**src/rtl/series_arb_pkg.sv**
```systemverilog
// Shared types and default sizing for the series-engine arbiter.
package series_arb_pkg;

  localparam int unsigned DEF_NREQ   = 4;
  localparam int unsigned DEF_XW     = 16;
  localparam int unsigned DEF_RW     = 16;
  localparam int unsigned DEF_WD_CYC = 8;
  localparam int unsigned ID_W       = $clog2(DEF_NREQ);

  typedef enum logic [2:0] {
    ST_IDLE      = 3'd0,
    ST_LAUNCH    = 3'd1,
    ST_WAIT_BUSY = 3'd2,
    ST_WAIT_DONE = 3'd3,
    ST_RESP      = 3'd4
  } arb_state_t;

  // Next round-robin position after id, wrapping at n.
  function automatic int unsigned rr_next(input int unsigned id, input int unsigned n);
    return (id + 1 >= n) ? 0 : id + 1;
  endfunction

endpackage

```
**src/rtl/series_engine_arbiter_rr_picker.sv**
```systemverilog
// Combinational round-robin picker: first pending requester at or after the pointer.
module rr_picker
  import series_arb_pkg::*;
#(
  parameter int unsigned NREQ   = DEF_NREQ,
  parameter int unsigned PID_W  = ID_W
) (
  input  logic [NREQ-1:0]  i_req_valid,
  input  logic [PID_W-1:0] i_rr_ptr,
  output logic             o_any_c,
  output logic [PID_W-1:0] o_winner_c,
  output logic [NREQ-1:0]  o_grant_c
);

  int unsigned w_idx;

  assign o_any_c = |i_req_valid;

  // Scan from farthest to nearest offset so the nearest pending request wins.
  always_comb begin
    w_idx      = 0;
    o_winner_c = '0;
    o_grant_c  = '0;
    for (int k = int'(NREQ) - 1; k >= 0; k--) begin
      w_idx = 32'(i_rr_ptr) + unsigned'(k);
      if (w_idx >= NREQ) w_idx = w_idx - NREQ;
      if (i_req_valid[PID_W'(w_idx)]) o_winner_c = PID_W'(w_idx);
    end
    o_grant_c[o_winner_c] = o_any_c;
  end

endmodule

```
**src/rtl/series_engine_arbiter.sv**
```systemverilog
// Shares one series-evaluation engine among NREQ requesters, one job at a time.
module series_engine_arbiter
  import series_arb_pkg::*;
#(
  parameter int unsigned NREQ   = DEF_NREQ,
  parameter int unsigned XW     = DEF_XW,
  parameter int unsigned RW     = DEF_RW,
  parameter int unsigned WD_CYC = DEF_WD_CYC
) (
  input  logic                 clk,
  input  logic                 rst,
  input  logic [NREQ-1:0]      req_valid,
  input  logic [NREQ*XW-1:0]   req_x,
  output logic [NREQ-1:0]      req_ready,
  output logic [NREQ-1:0]      resp_valid,
  output logic [RW-1:0]        resp_result,
  output logic                 resp_err,
  input  logic [NREQ-1:0]      resp_ready,
  output logic                 eng_start,
  output logic [XW-1:0]        eng_x,
  input  logic                 eng_done,
  input  logic [RW-1:0]        eng_result,
  output logic                 busy
);

  localparam int unsigned IDW = (NREQ > 1) ? $clog2(NREQ) : 1;
  localparam int unsigned WDW = $clog2(WD_CYC + 1);

  arb_state_t       r_state;
  logic [IDW-1:0]   r_rr_ptr;
  logic [IDW-1:0]   r_id_q;
  logic [XW-1:0]    r_x_q;
  logic [RW-1:0]    r_res_q;
  logic             r_err_q;
  logic [WDW-1:0]   r_wd_cnt;
  logic             r_eng_start;
  logic             r_busy;
  logic [NREQ-1:0]  r_resp_valid;

  logic             w_any;
  logic [IDW-1:0]   w_winner;
  logic [NREQ-1:0]  w_grant;
  logic             w_accept;
  logic [XW-1:0]    w_sel_x;

  rr_picker #(
    .NREQ  (NREQ),
    .PID_W (IDW)
  ) u_picker (
    .i_req_valid (req_valid),
    .i_rr_ptr    (r_rr_ptr),
    .o_any_c     (w_any),
    .o_winner_c  (w_winner),
    .o_grant_c   (w_grant)
  );

  // Accept only from IDLE while the engine reports idle.
  assign w_accept = (r_state == ST_IDLE) && w_any && eng_done;

  // Select the winner's operand slice.
  always_comb begin
    w_sel_x = '0;
    for (int i = 0; i < int'(NREQ); i++) begin
      if (w_winner == IDW'(i)) w_sel_x = req_x[i*XW +: XW];
    end
  end

  assign req_ready   = w_accept ? w_grant : '0;
  assign resp_valid  = r_resp_valid;
  assign resp_result = r_res_q;
  assign resp_err    = r_err_q;
  assign eng_start   = r_eng_start;
  assign eng_x       = r_x_q;
  assign busy        = r_busy;

  // Job controller: accept, launch, watch engine, hold response until accepted.
  always_ff @(posedge clk or posedge rst) begin
    if (rst) begin
      r_state      <= ST_IDLE;
      r_rr_ptr     <= '0;
      r_id_q       <= '0;
      r_x_q        <= '0;
      r_res_q      <= '0;
      r_err_q      <= 1'b0;
      r_wd_cnt     <= '0;
      r_eng_start  <= 1'b0;
      r_busy       <= 1'b0;
      r_resp_valid <= '0;
    end else begin
      case (r_state)
        ST_IDLE: begin
          if (w_accept) begin
            r_x_q       <= w_sel_x;
            r_id_q      <= w_winner;
            r_rr_ptr    <= IDW'(rr_next(32'(w_winner), NREQ));
            r_eng_start <= 1'b1;
            r_busy      <= 1'b1;
            r_state     <= ST_LAUNCH;
          end
        end
        ST_LAUNCH: begin
          r_eng_start <= 1'b0;
          r_wd_cnt    <= '0;
          r_state     <= ST_WAIT_BUSY;
        end
        ST_WAIT_BUSY: begin
          if (!eng_done) begin
            r_state <= ST_WAIT_DONE;
          end else if (r_wd_cnt == WDW'(WD_CYC - 1)) begin
            r_res_q      <= '0;
            r_err_q      <= 1'b1;
            r_resp_valid <= NREQ'(1) << r_id_q;
            r_state      <= ST_RESP;
          end else begin
            r_wd_cnt <= r_wd_cnt + WDW'(1);
          end
        end
        ST_WAIT_DONE: begin
          if (eng_done) begin
            r_res_q      <= eng_result;
            r_err_q      <= 1'b0;
            r_resp_valid <= NREQ'(1) << r_id_q;
            r_state      <= ST_RESP;
          end
        end
        ST_RESP: begin
          if (resp_ready[r_id_q]) begin
            r_resp_valid <= '0;
            r_busy       <= 1'b0;
            r_state      <= ST_IDLE;
          end
        end
        default: begin
          r_eng_start  <= 1'b0;
          r_busy       <= 1'b0;
          r_resp_valid <= '0;
          r_state      <= ST_IDLE;
        end
      endcase
    end
  end

endmodule

```
**config.mk**
```make
export PLATFORM = ihp-sg13g2
export DESIGN_NAME = series_engine_arbiter
export DESIGN_NICKNAME = d
export VERILOG_FILES = /design/src/rtl/series_arb_pkg.sv /design/src/rtl/series_engine_arbiter_rr_picker.sv /design/src/rtl/series_engine_arbiter.sv
export SDC_FILE = /design/constraint.sdc
export NUM_CORES = 1
export LEC_CHECK = 0
export ABC_CLOCK_PERIOD_IN_PS = 1700
export BUFFER_PORTS_ARGS = -buffer_cell sg13g2_buf_2
export CORE_AREA = 20 20 95 154
export CTS_BUF_LIST = sg13g2_buf_8
export CTS_CLUSTER_DIAMETER = 200
export CTS_CLUSTER_SIZE = 8
export DETAILED_ROUTE_END_ITERATION = 7
export DIE_AREA = 0 0 115 174
export HOLD_SLACK_MARGIN = 0.12
export PLACE_DENSITY = 0.81
export SKIP_LAST_GASP = 1
export SYNTH_ARGS = -nofsm -noshare
export SYNTH_HDL_FRONTEND = slang
export SYNTH_SLANG_ARGS = --single-unit
```
**constraint.sdc**
```tcl
create_clock -name clk -period 1.7 [get_ports clk]
set_input_delay 0.255 -clock clk [delete_from_list [all_inputs] [get_ports clk]]
set_output_delay 0.255 -clock clk [all_outputs]
set_load 0.005 [all_outputs]
```
==> After elaboration in Yosys (flattened, before gate mapping) <==
Index checks and enable logic that the tools add are counted.
{ "op_classes": {"add_sub_neg": 9, "n_mul": 0, "div": 0, "magnitude_cmp": 12, "eq_ne": 15, "shifts": 1, "mux": 52, "bitwise": 4, "n_reduce_logical": 18} }
{ "op_table": {"columns": ["op", "count"], "rows": [
  ["$mux W16", 7],
  ["$pmux W16 S2", 1],
  ["$mux W4", 7],
  ["$lt A2 B3 Y1 const B", 6],
  ["$mux W2", 9],
  ["$pmux W4 S4", 1],
  ["$mux W3", 5],
  ["$pmux W3 S5", 1],
  ["$ge A3 B3 Y1 const B", 4],
  ["$ne A2 B2 Y1 const B", 6],
  ["$mux W1", 11],
  ["$bmux W1 S2", 5],
  ["$pmux W4 S2", 1],
  ["$reduce_and A4 Y1", 2],
  ["$sub A2 B1 Y2 const B", 4],
  ["$add A2 B1 Y3 const B", 2],
  ["$add A2 B2 Y3 const B", 2],
  ["$eq A3 B2 Y1 const B", 2],
  ["$reduce_and A3 Y1", 2],
  ["$reduce_or A3 Y1", 2],
  ["$reduce_and A5 Y1", 1],
  ["$add A4 B1 Y4 const B", 1],
  ["$and A4 B4 Y4", 1],
  ["$eq A2 B2 Y1 const B", 2],
  ["19 further kinds", 26]
]} }
{ "totals": {"regBits": 50, "latchBits": 0, "mem_bits_rw": 0, "mem_bits_ro": 0, "in_bits": 91, "memories": 0} }

==> Longest topological paths before layout <==
Gate-level depths: netlist (run 1).
{ "logic_depth": {"word_depth": 15, "depth_mapped": 7, "depth_no_buf": 5} }

==> Cells and area by module <==
A second synthesis (run 1) with hierarchy kept.
{ "hier_totals": {"hier_cells": 258, "area_unflattened_um2": 5078.4} }
{ "by_module_without_submodules": {"columns": ["module", "n_inst", "cells_per_inst", "area_per_inst_um2"], "rows": [
  ["series_engine_arbiter", 1, 225, 4757.3],
  ["rr_picker", 1, 33, 321.1]
]} }

==> Worst setup path before layout (run 1) <==
Ideal clock, no wire load.
{ "synth_timing": {"path_kind": "input port to output port", "from": "in req_valid[0]", "to": "out req_ready[2]", "arrival_ps": 932, "t_required_ps": 1445, "setup_slack_ps": 513, "cell_stages": 6, "cell_sequence": "nor2b_2 -> nor3_1 -> o21ai_1 -> buf_8 -> nor2b_1 -> nor2b_1"} }
{ "synth_between": {"elab_chain_len": 12} }
{ "synth_lines": {"columns": ["element", "line", "text"], "rows": [
  ["start: declaration", "series_engine_arbiter.sv:12", "input logic [NREQ-1:0] req_valid,"],
  ["$bmux W1 S2", "series_engine_arbiter_rr_picker.sv:27", "if (i_req_valid[PID_W'(w_idx)]) o_winner_c = PID_W'(w_idx);"],
  ["$mux W1 (not written as such)", "series_engine_arbiter_rr_picker.sv:27", null],
  ["$mux W2 (4 in a row)", "series_engine_arbiter_rr_picker.sv:27", null],
  ["$lt A2 B3 Y1 (not written as such) / $ge A2 B1 Y1 (equally long branches)", "series_engine_arbiter_rr_picker.sv:29", "o_grant_c[o_winner_c] = o_any_c;"],
  ["$logic_and A1 B1 Y1 (not written as such)", "series_engine_arbiter_rr_picker.sv:29", null],
  ["$mux W1 (not written as such)", "series_engine_arbiter_rr_picker.sv:29", null],
  ["$demux W1 S2", "series_engine_arbiter_rr_picker.sv:29", null],
  ["$and A4 B4 Y4 (no source line)", null, null],
  ["$mux W4 (*)", "series_engine_arbiter.sv:68", "assign req_ready = w_accept ? w_grant : '0;"],
  ["end: declaration", "series_engine_arbiter.sv:14", "output logic [NREQ-1:0] req_ready,"]
]} }
Mark *: on every way between the ends. The rest lies on a longest branch, timed or not. The select of a mux whose other input is x is not followed.

==> Final worst setup path (run 1) <==
{ "layout_timing": {"from": "reg r_rr_ptr[1]", "to": "out req_ready[1]"} }
{ "layout_between": {"elab_chain_len": 15} }
{ "layout_lines": {"columns": ["element", "line", "text"], "rows": [
  ["start: declaration", "series_engine_arbiter.sv:30", "logic [IDW-1:0] r_rr_ptr;"],
  ["start signal: assignment", "series_engine_arbiter.sv:95", "r_rr_ptr <= IDW'(rr_next(32'(w_winner), NREQ));"],
  ["$add A2 B2 Y3", "series_engine_arbiter_rr_picker.sv:25", "w_idx = 32'(i_rr_ptr) + unsigned'(k);"],
  ["$ge A3 B3 Y1 / $sub A2 B1 Y2 (equally long branches)", "series_engine_arbiter_rr_picker.sv:26", "if (w_idx >= NREQ) w_idx = w_idx - NREQ;"],
  ["$mux W2", "series_engine_arbiter_rr_picker.sv:26", null],
  ["$bmux W1 S2", "series_engine_arbiter_rr_picker.sv:27", null],
  ["$mux W1 (not written as such)", "series_engine_arbiter_rr_picker.sv:27", null],
  ["$mux W2 (3 in a row)", "series_engine_arbiter_rr_picker.sv:27", null],
  ["$mux W2 (*)", "series_engine_arbiter_rr_picker.sv:27", null],
  ["$lt A2 B3 Y1 (not written as such) / $ge A2 B1 Y1 (equally long branches)", "series_engine_arbiter_rr_picker.sv:29", null],
  ["$logic_and A1 B1 Y1 (not written as such)", "series_engine_arbiter_rr_picker.sv:29", null],
  ["$mux W1 (not written as such)", "series_engine_arbiter_rr_picker.sv:29", null],
  ["$demux W1 S2 (*)", "series_engine_arbiter_rr_picker.sv:29", null],
  ["$and A4 B4 Y4 (no source line) (*)", null, null],
  ["$mux W4 (*)", "series_engine_arbiter.sv:68", null]
]} }
Marked as above.

==> qor.yml, run 1 <==
min_path:
  holdPathEnd: "resp_result[5]"
  holdPathStages: 3
  hp-class: "in2reg"
  holdCritStartpoint: "eng_result[5]"
placement:
  placed_cells: 371
  dp_hpwl_mm: 9.62
  gp_congestion: 0.636
  io_buffers: 133
global_route:
  grt_first_pass_wirelength_mm: 16.7
  grt_max_degree: 9
  grtUsageTotal: 0.0789
  grt_pass1_vias: 2300
  antenna_found_initial: 0
  overflow: 0
yosys:
  syn_avg_cell_area_um2: 21.1
  synth_cells: 221
  synth_area_leaders: "dfrbpq_1 53%, mux4_1 14%, mux2_1 6.6%"
  yosysWarnings: 1
  ys_ff_latch: 50
  syn_nets: 312
  yosysTopAreaCell: "dfrbpq_1"
  synth_cell_type_count: 26
  seq_area_frac_synth: 0.526
  yosysTopAreaCellShare: 0.526
  syn_area_um2: 4660
die:
  coreArea_um2: 9560
  design.die.area_um2: 20000
  die_y_um: 174
  io_pins: 134
  taps: 0
  die_w_um: 115
  placementRows: 34
  initial_core_util: 0.487
cts:
  clock-root-buffer: "buf_8"
  cts.sinks: 50
  cts_tree: "built"
  cts_max_path_buffers: 2
  cts_setup_buffers: 0
  ctsHoldBuffers: 0
  numCtsBuffers: 9
  htreeDepth: 3
  ctsResizeCount: 0
  clk_latency_ns: 0.17
  clkSlewWorstSetupHoldPaths_ns: 0.03
worst_setup_path:
  end_kind: "primary output"
  path_max_fanout: 7
  start_kind: "flip-flop"
  worst_r2r_endpoint: "resp_result[2]"
  cp_cell_sequence: "a21o_1 -> a21oi_1 -> o21ai_1 -> buf_2 -> buf_1 -> and2_1 -> buf_2"
  critPathMostFrequentCell: "buf_2"
  worst_path_max_delay_cell: "dfrbpq_1"
  rr_worst_depth: 8
  arrival_ns: 1.19
  critical_path_class: "reg2out"
  startpoint: "r_rr_ptr[1]"
  reg2reg_setup_slack_ns: 0.34
  r2r_start: "r_state[1]"
  slowest_delay_ns: 0.20
  critPathRequiredTime_ns: 1.44
timing:
  fmax_ghz: 0.694
  slew_viol_final: 0
  slew_headroom: 0.912
  period_needed_ns: 1.44
  hold_viol: 0
  post-route-period-util: 0.848
  setup_viol: 0
  fin_setup_tns_ns: 0
  drv_fanout: 0
  clock_skew_ns: 0.00264
  grt_setup_unrepaired: "false"
  tightest_slew_ns: 0.221
run_status:
  status: "completed"
layout:
  final_cell_mix: "138 x buf_2, 50 x dfrbpq_1, 36 x inv_1"
  finalNonFillerCells: 386
  layout.cells.most_common: "buf_2"
  synthToLayoutAreaGrowth_pct: 32.5
  diodes: 0
  drive_above_1_share: 0.389
  finish.net_count: 473
routing:
  drc: 0
  num_vias: 2219
  drtIter0Drc: 122
  routed_wl_mm: 11.2
  via_per_inst: 5.75
  ant_nets: 0
  wire_per_inst_um: 29.0
  dr.pass1.iters: 4
job:
  maxCapViolCount: 0
pwr:
  ir_worst_vdd_uv: 8130
  p_per_area_nw_per_um2: 796
  p_leak_nw: 250
## synth_stat cells
cell,instances
buf_2,3
buf_1,2
nor2b_1,9
nand4_1,2
nand2b_1,2
xnor2_1,1
and3_1,2
a221oi_1,1
nor2b_2,2
and2_1,3
a21oi_1,9
nor2_1,7
inv_1,30
nand2_1,9
nor4_1,1
a22oi_1,18
dfrbpq_1,50
buf_8,3
nand3_1,4
buf_4,4
mux4_1,17
mux2_1,17
or2_1,1
nor3_1,6
a21o_1,7
o21ai_1,11
## kinds of logic (layout without fill, tap and decap cells)
group	after synthesis	count (layout)	synth area share
AOI/OAI and AO/OA	46	46	0.103
xor gates and xnor gates	1	1	0.00311
buffers and inverters	42	207	0.0716
DFF	50	50	0.526
muxes	34	34	0.205
and+or+nand+nor	48	48	0.0915
## worst max path at each step
| stage | end |
|---|---|
| after floorplan | busy |
| after global placement | eng_x[4] |
| after detailed placement | eng_x[6] |
| after CTS | req_ready[0] |
| after global routing | req_ready[3] |
| final | req_ready[1] |
## area by class of cell
cell class,instances,area [um^2]
timing repair buffer,162,1440
fill,490,3380
clock buffer,9,212
sequential,50,2450
clock inverter,6,32.7
multi-input combinational,129,1880
inverter,30,163
## routing by layer
| layer | wire length [um] | GRT usage | vias to the layer above |
|---|---|---|---|
| Metal1 | - | - | 1174 |
| Metal2 | 5840 | 0.195 | 992 |
| Metal3 | 5100 | 0.126 | 53 |
| Metal4 | 247 | 0 | 0 |
| Metal5 | 0 | 0 | - |
## registers in the layout, summed over array words and instances (netlist names)
name and flops:
eng_start 1, r_id_q 2, r_wd_cnt 4, resp_valid 4, resp_result 16, r_state 3
eng_x 16, resp_err 1, busy 1, r_rr_ptr 2
## critical path, delay by kind of cell (launching register included)
family | cells | cell delay, ns
AOI/OAI and AO/OA | 3 | 0.30
buffers and inverters | 3 | 0.39
DFF | 1 | 0.20
and+or+nand+nor | 1 | 0.12
## where the power goes
group	switching [mW]	total, mW	internal (mW)
registers	0.228	2.58	2.35
logic	0.685	1.66	0.975
clock network	0.280	0.680	0.400
total	1.19	4.92	3.72
## stage by stage
step / total power, mW / hold WS [ns] / area [um^2] / setup WS, ns / utilization
after detailed placement: 4.27 / 0.283 / 5930 / 0.252 / 0.620
after CTS: 4.96 / 0.264 / 6180 / 0.255 / 0.646
final: 4.92 / 0.276 / 6180 / 0.258 / 0.646
after global placement: 4.20 / 0.277 / 5930 / 0.285 / 0.620
after floorplan: 3.63 / 0.265 / 4660 / 0.363 / -
after global routing: 5.17 / 0.270 / 6180 / 0.126 / 0.646
Note: power is estimated with default switching activity, not from simulation.
==> inputs of run 2 (changes only) <==
Settings changed: ABC_CLOCK_PERIOD_IN_PS 1700 to 1350.
Clock period 1.7 ns to 1.35 ns, I/O delays scaled along.
==> run 2 against run 1 <==
Net effect: total power grew 29%; flip-flop and latch count unchanged; first-iteration DRC count increased by 20%; routed wire length grew 1.0%.
==> qor.yml, run 2 (same netlist as run 1, synthesis figures left out) <==
pwr:
  p_leak_nw: 249  # -0.46%
  p_total_mw: 6.33  # +29%
  p_per_area_nw_per_um2: 994  # +25%
  ir_worst_vdd_uv: 7930  # -2.5%
cts:
  cts_max_path_buffers: 2  # unchanged
  numCtsBuffers: 9  # unchanged
  clkSlewWorstSetupHoldPaths_ns: 0.03  # about the same
  cts.sinks: 50  # unchanged
  ctsHoldBuffers: 0  # unchanged
  clock-root-buffer: "buf_8"
  clk_latency_ns: 0.17  # about the same
  cts_tree: "built"
  htreeDepth: 3  # unchanged
placement:
  pre_cts_slack_ns: 0.0523  # -0.200 ns
  placed_cells: 379  # +2.2%
  io_buffers: 133  # unchanged
  dp_hpwl_mm: 9.63  # about the same
  gp_congestion: 0.637  # +0.11%
  post_dp_cell_area_um2: 6040  # +1.7%
die:
  die_y_um: 174  # unchanged
  design.die.area_um2: 20000  # unchanged
  taps: 0  # unchanged
  initial_core_util: 0.487  # unchanged
  coreArea_um2: 9560  # unchanged
  die_w_um: 115  # unchanged
  io_pins: 134  # unchanged
  placementRows: 34  # unchanged
routing:
  drc: 0  # unchanged
  routed_wl_mm: 11.3  # +1.0%
  dr.pass1.iters: 4  # unchanged
  via_per_inst: 5.67  # -1.5%
  wire_per_inst_um: 28.0  # -3.2%
  drtIter0Drc: 146  # +20%
  num_vias: 2283  # +2.9%
  ant_nets: 0  # unchanged
global_route:
  grt_first_pass_wirelength_mm: 16.7  # about the same
  antenna_found_initial: 0  # unchanged
  grtUsageTotal: 0.0786  # -0.000362
  grt_pass1_vias: 2259  # -1.8%
  grt_max_degree: 9  # unchanged
  overflow: 0  # unchanged
timing:
  layout_setup_ws_ns: 0.0411  # -0.217 ns
  tightest_slew_ns: 0.226  # +0.00489 ns
  fin_setup_tns_ns: 0  # unchanged
  post-route-period-util: 0.970
  period_needed_ns: 1.31
  grt_setup_unrepaired: "true"
  slew_headroom: 0.910  # -0.00195
  slew_viol_final: 0  # unchanged
  clock_skew_ns: 0.00336  # +0.000711 ns
  hold_viol: 0  # unchanged
  fmax_ghz: 0.764
  setup_viol: 0  # unchanged
  holdWs_ns: 0.225  # -0.0508 ns
  drv_fanout: 0  # unchanged
layout:
  fillCellCount: 461  # -5.9%
  synthToLayoutAreaGrowth_pct: 36.6
  finish.net_count: 490  # +3.6%
  diodes: 0  # unchanged
  layout.cells.most_common: "buf_2"
  drive_above_1_share: 0.397  # +0.00842
  utilization: 0.666  # +0.0197
  design_area_um2: 6370  # +3.1%
  finalNonFillerCells: 403  # +4.4%
  final_cell_mix: "140 x buf_2, 48 x dfrbpq_1, 36 x inv_1"
min_path:
  hp-class: "in2reg"
worst_setup_path:
  critPathRequiredTime_ns: 1.15  # -0.29 ns
  end_kind: "primary output"
  start_kind: "flip-flop"
  arrival_ns: 1.11  # -0.08 ns
  path_max_fanout: 6  # -1
  critical_path_class: "reg2out"
run_status:
  status: "completed"
job:
  maxCapViolCount: 0  # unchanged
-- run 2: critical path, stage by stage (launching register included) --
cell      delay, ns
dfrbpq_2       0.20
a21o_1         0.11
a21oi_1        0.07
o21ai_1        0.18
buf_8          0.13
buf_4          0.12
nor3_1         0.05
buf_2          0.09
-- run 2: cell type report --
cell class,instances,area (um^2),area share
inverters,30,163,0.0256
clock buffers,9,212,0.0333
repair buffers,179,1620,0.255
flip-flops and latches,50,2450,0.385
multi-input cells,129,1880,0.296
clock inverters,6,32.7,0.00513
-- run 2: worst paths after layout --
check / from / to / slack (ns) / depth (start not counted)
max: r_rr_ptr[1] / req_ready[3] / 0.04 / 7
min: eng_result[15] / resp_result[15] / 0.22 / 3
max reg2reg: r_rr_ptr[1] / eng_x[0] / 0.05 / 8
min reg2reg: r_wd_cnt[3] / r_wd_cnt[3] / 0.29 / 1
max in group asynchronous: rst / resp_result[0] / 0.59 / 4
min in group asynchronous: rst / eng_x[4] / 0.25 / 2
-- run 2: power breakdown --
group          switching (mW)  total (mW)  internal, mW
sequential              0.263        3.22          2.96
combinational           0.919        2.25          1.33
clock                   0.356       0.859         0.504
-- run 2: metal layers --
layer   GRT usage  wire, um  vias up
Metal4    0.00115       369        0
Metal2      0.199      5890     1008
Metal1          -         -     1209
Metal3      0.121      5050       66
Metal5          0         0        -
-- run 2: timing repair --
item / in CTS / in global routing
gates cloned: 0 / 0
endpoints found under the setup margin: 2 / 16
gates resized for setup: 1 / 5
pin swaps: 1 / 4
setup buffers: 1 / 8
==> inputs of run 3 (changes only) <==
Settings changed: CELL_PAD_IN_SITES_DETAIL_PLACEMENT from default to 1, CELL_PAD_IN_SITES_GLOBAL_PLACEMENT from default to 1, CORE_AREA 20 20 95 154 to 20 20 105 171, DIE_AREA 0 0 115 174 to 0 0 125 191, PLACE_DENSITY 0.81 to default, PLACE_DENSITY_LB_ADDON from default to 0.1.
==> run 3 against run 2 <==
Net effect: via count down 3.1%; total power up 1.7%; flip-flop and latch count unchanged; cell area up 0.85%; critical path depth up 2; utilization down 15 points; cell count down 1.2%; fmax up 0.17%; die area up 19%; largest cell class unchanged; largest power group unchanged.
==> qor.yml, run 3 (same netlist as run 1, synthesis figures left out) <==
run_status:
  status: "completed"
layout:
  drive_above_1_share: 0.425  # +0.0276
  layout.cells.most_common: "buf_2"
  fillCellCount: 854  # +85%
  final_cell_mix: "140 x buf_2, 48 x dfrbpq_1, 35 x inv_1"
  synthToLayoutAreaGrowth_pct: 37.8
  diodes: 0  # unchanged
  regArea_um2: 2450  # unchanged
  design_area_um2: 6420  # +0.85%
  finish.net_count: 485  # -1.0%
  multi_input_area_um2: 1900  # +0.87%
worst_setup_path:
  critPathTopFamily: "buffers and inverters"
  path_buf_inv: 4  # +1
  rr_worst_depth: 9  # +1
  arrival_ns: 1.37  # +0.26 ns
  critPathMostFrequentCell: "buf_8"
  path_max_fanout: 8  # +2
  slowest_delay_ns: 0.21  # about the same
  start_kind: "flip-flop"
  critPathRequiredTime_ns: 1.41  # +0.26 ns
  worst_path_max_delay_cell: "dfrbpq_2"
  crit_cells: 9  # +2
  reg2reg_setup_slack_ns: 0.04  # about the same
  critical_path_class: "reg2reg"
  end_kind: "flip-flop"
  cp_cell_sequence: "a21o_1 -> a21oi_2 -> o21ai_1 -> buf_2 -> buf_8 -> buf_1 -> buf_8 -> mux4_1 -> mux2_1"
routing:
  drc: 0  # unchanged
  wl_metal2_mm: 6.78  # +15%
  ant_nets: 0  # unchanged
  wl_metal3_mm: 5.51  # +9.2%
  wire_per_inst_um: 31.0  # +11%
  num_vias: 2213  # -3.1%
  routed_wl_mm: 12.3  # +9.2%
  via_per_inst: 5.56  # -1.8%
  drtIter0Drc: 84  # -42%
  wl_metal4_um: 56  # -85%
  dr.pass1.iters: 4  # unchanged
placement:
  post_dp_cell_area_um2: 6080  # +0.78%
  io_buffers: 133  # unchanged
  gp_congestion: 0.632  # -0.88%
  dp_hpwl_mm: 10.5  # +8.6%
cts:
  clock-root-buffer: "buf_8"
  clkSlewWorstSetupHoldPaths_ns: 0.03  # about the same
  cts.sinks: 50  # unchanged
  cts_tree: "built"
  clk_latency_ns: 0.18  # about the same
  htreeDepth: 3  # unchanged
  numCtsBuffers: 9  # unchanged
  ctsHoldBuffers: 0  # unchanged
  cts_max_path_buffers: 2  # unchanged
timing:
  tightest_slew_ns: 0.181  # -0.0449 ns
  drv_fanout: 0  # unchanged
  clock_skew_ns: 0.00317  # -0.000182 ns
  holdWs_ns: 0.218  # -0.00665 ns
  period_needed_ns: 1.31  # -0.00228 ns
  hold_viol: 0  # unchanged
  slew_headroom: 0.928  # +0.0179
  setup_viol: 0  # unchanged
  post-route-period-util: 0.968  # -0.00169
  fmax_ghz: 0.765  # +0.17%
  slew_viol_final: 0  # unchanged
die:
  die_w_um: 125  # +8.7%
  taps: 0  # unchanged
  coreArea_um2: 12500  # +30%
  design.die.area_um2: 23900  # +19%
  io_pins: 134  # unchanged
  placementRows: 39  # +15%
  die_y_um: 191  # +9.8%
  initial_core_util: 0.374  # -0.113
global_route:
  antenna_found_initial: 0  # unchanged
  grt_first_pass_wirelength_mm: 18.4  # +10%
  overflow: 0  # unchanged
  grtUsageTotal: 0.0723  # -0.00626
  grt_pass1_vias: 2409  # +6.6%
  grt_max_degree: 9  # unchanged
job:
  maxCapViolCount: 0  # unchanged
min_path:
  holdPathStages: 3  # unchanged
  hp-class: "in2reg"
pwr:
  p_per_area_nw_per_um2: 1000  # +0.80%
  p_leak_nw: 380  # +52%
  ir_worst_vdd_uv: 7730  # -2.5%
run 3: final timing paths:
| check | from | to |
|---|---|---|
| min | eng_result[4] | resp_result[4] |
| max | r_rr_ptr[1] | eng_x[0] |
| min in group asynchronous | rst | resp_result[5] |
| max in group asynchronous | rst | resp_result[11] |
| max reg2reg | r_rr_ptr[1] | eng_x[0] |
| min reg2reg | resp_err | resp_err |
run 3: area by class of cell:
type	count	share of cell area
clock inverter	6	0.00509
inverter	30	0.0257
sequential	50	0.382
timing repair buffer	174	0.259
clock buffer	9	0.0331
multi-input combinational	129	0.296
run 3: per-layer routing:
metal   track usage  up-vias  part of all wire
Metal1            -     1206                 -
Metal4            0        0            0.0045
Metal5            0        -                 0
Metal3        0.110       12              0.45
Metal2        0.190      995              0.55
run 3: power breakdown:
group / internal (mW) / total [mW] / switching, mW
clock network: 0.504 / 0.880 / 0.376
registers: 2.96 / 3.24 / 0.282
logic: 1.38 / 2.31 / 0.928
run 3: worst reg2reg max path, stage by stage, from the launching register on:
cell and delay (ns):
dfrbpq_2 0.21, a21o_1 0.12, a21oi_2 0.06, o21ai_1 0.11, buf_2 0.13, buf_8 0.08, buf_1 0.13, buf_8 0.12
mux4_1 0.13, mux2_1 0.11
run 3: repair_timing:
item	CTS	global route
setup buffers	4	3
gates resized for setup	2	7
pin swaps	2	4
setup endpoints to repair	4	17
run 3: through the flow:
| stage | total power, mW | setup TNS (ns) | setup WS [ns] | util | instances |
|---|---|---|---|---|---|
| after floorplan | 4.57 | 0 | 0.0651 | - | 221 |
| after global placement | 5.49 | 0 | 0.0584 | 0.488 | 376 |
| after detailed placement | 5.55 | 0 | 0.0282 | 0.488 | 376 |
| after CTS | 6.45 | -0.0109 | -0.00451 | 0.511 | 395 |
| after global routing | 6.78 | -0.316 | -0.0320 | 0.516 | 398 |
| final | 6.43 | 0 | 0.0434 | 0.516 | 398 |
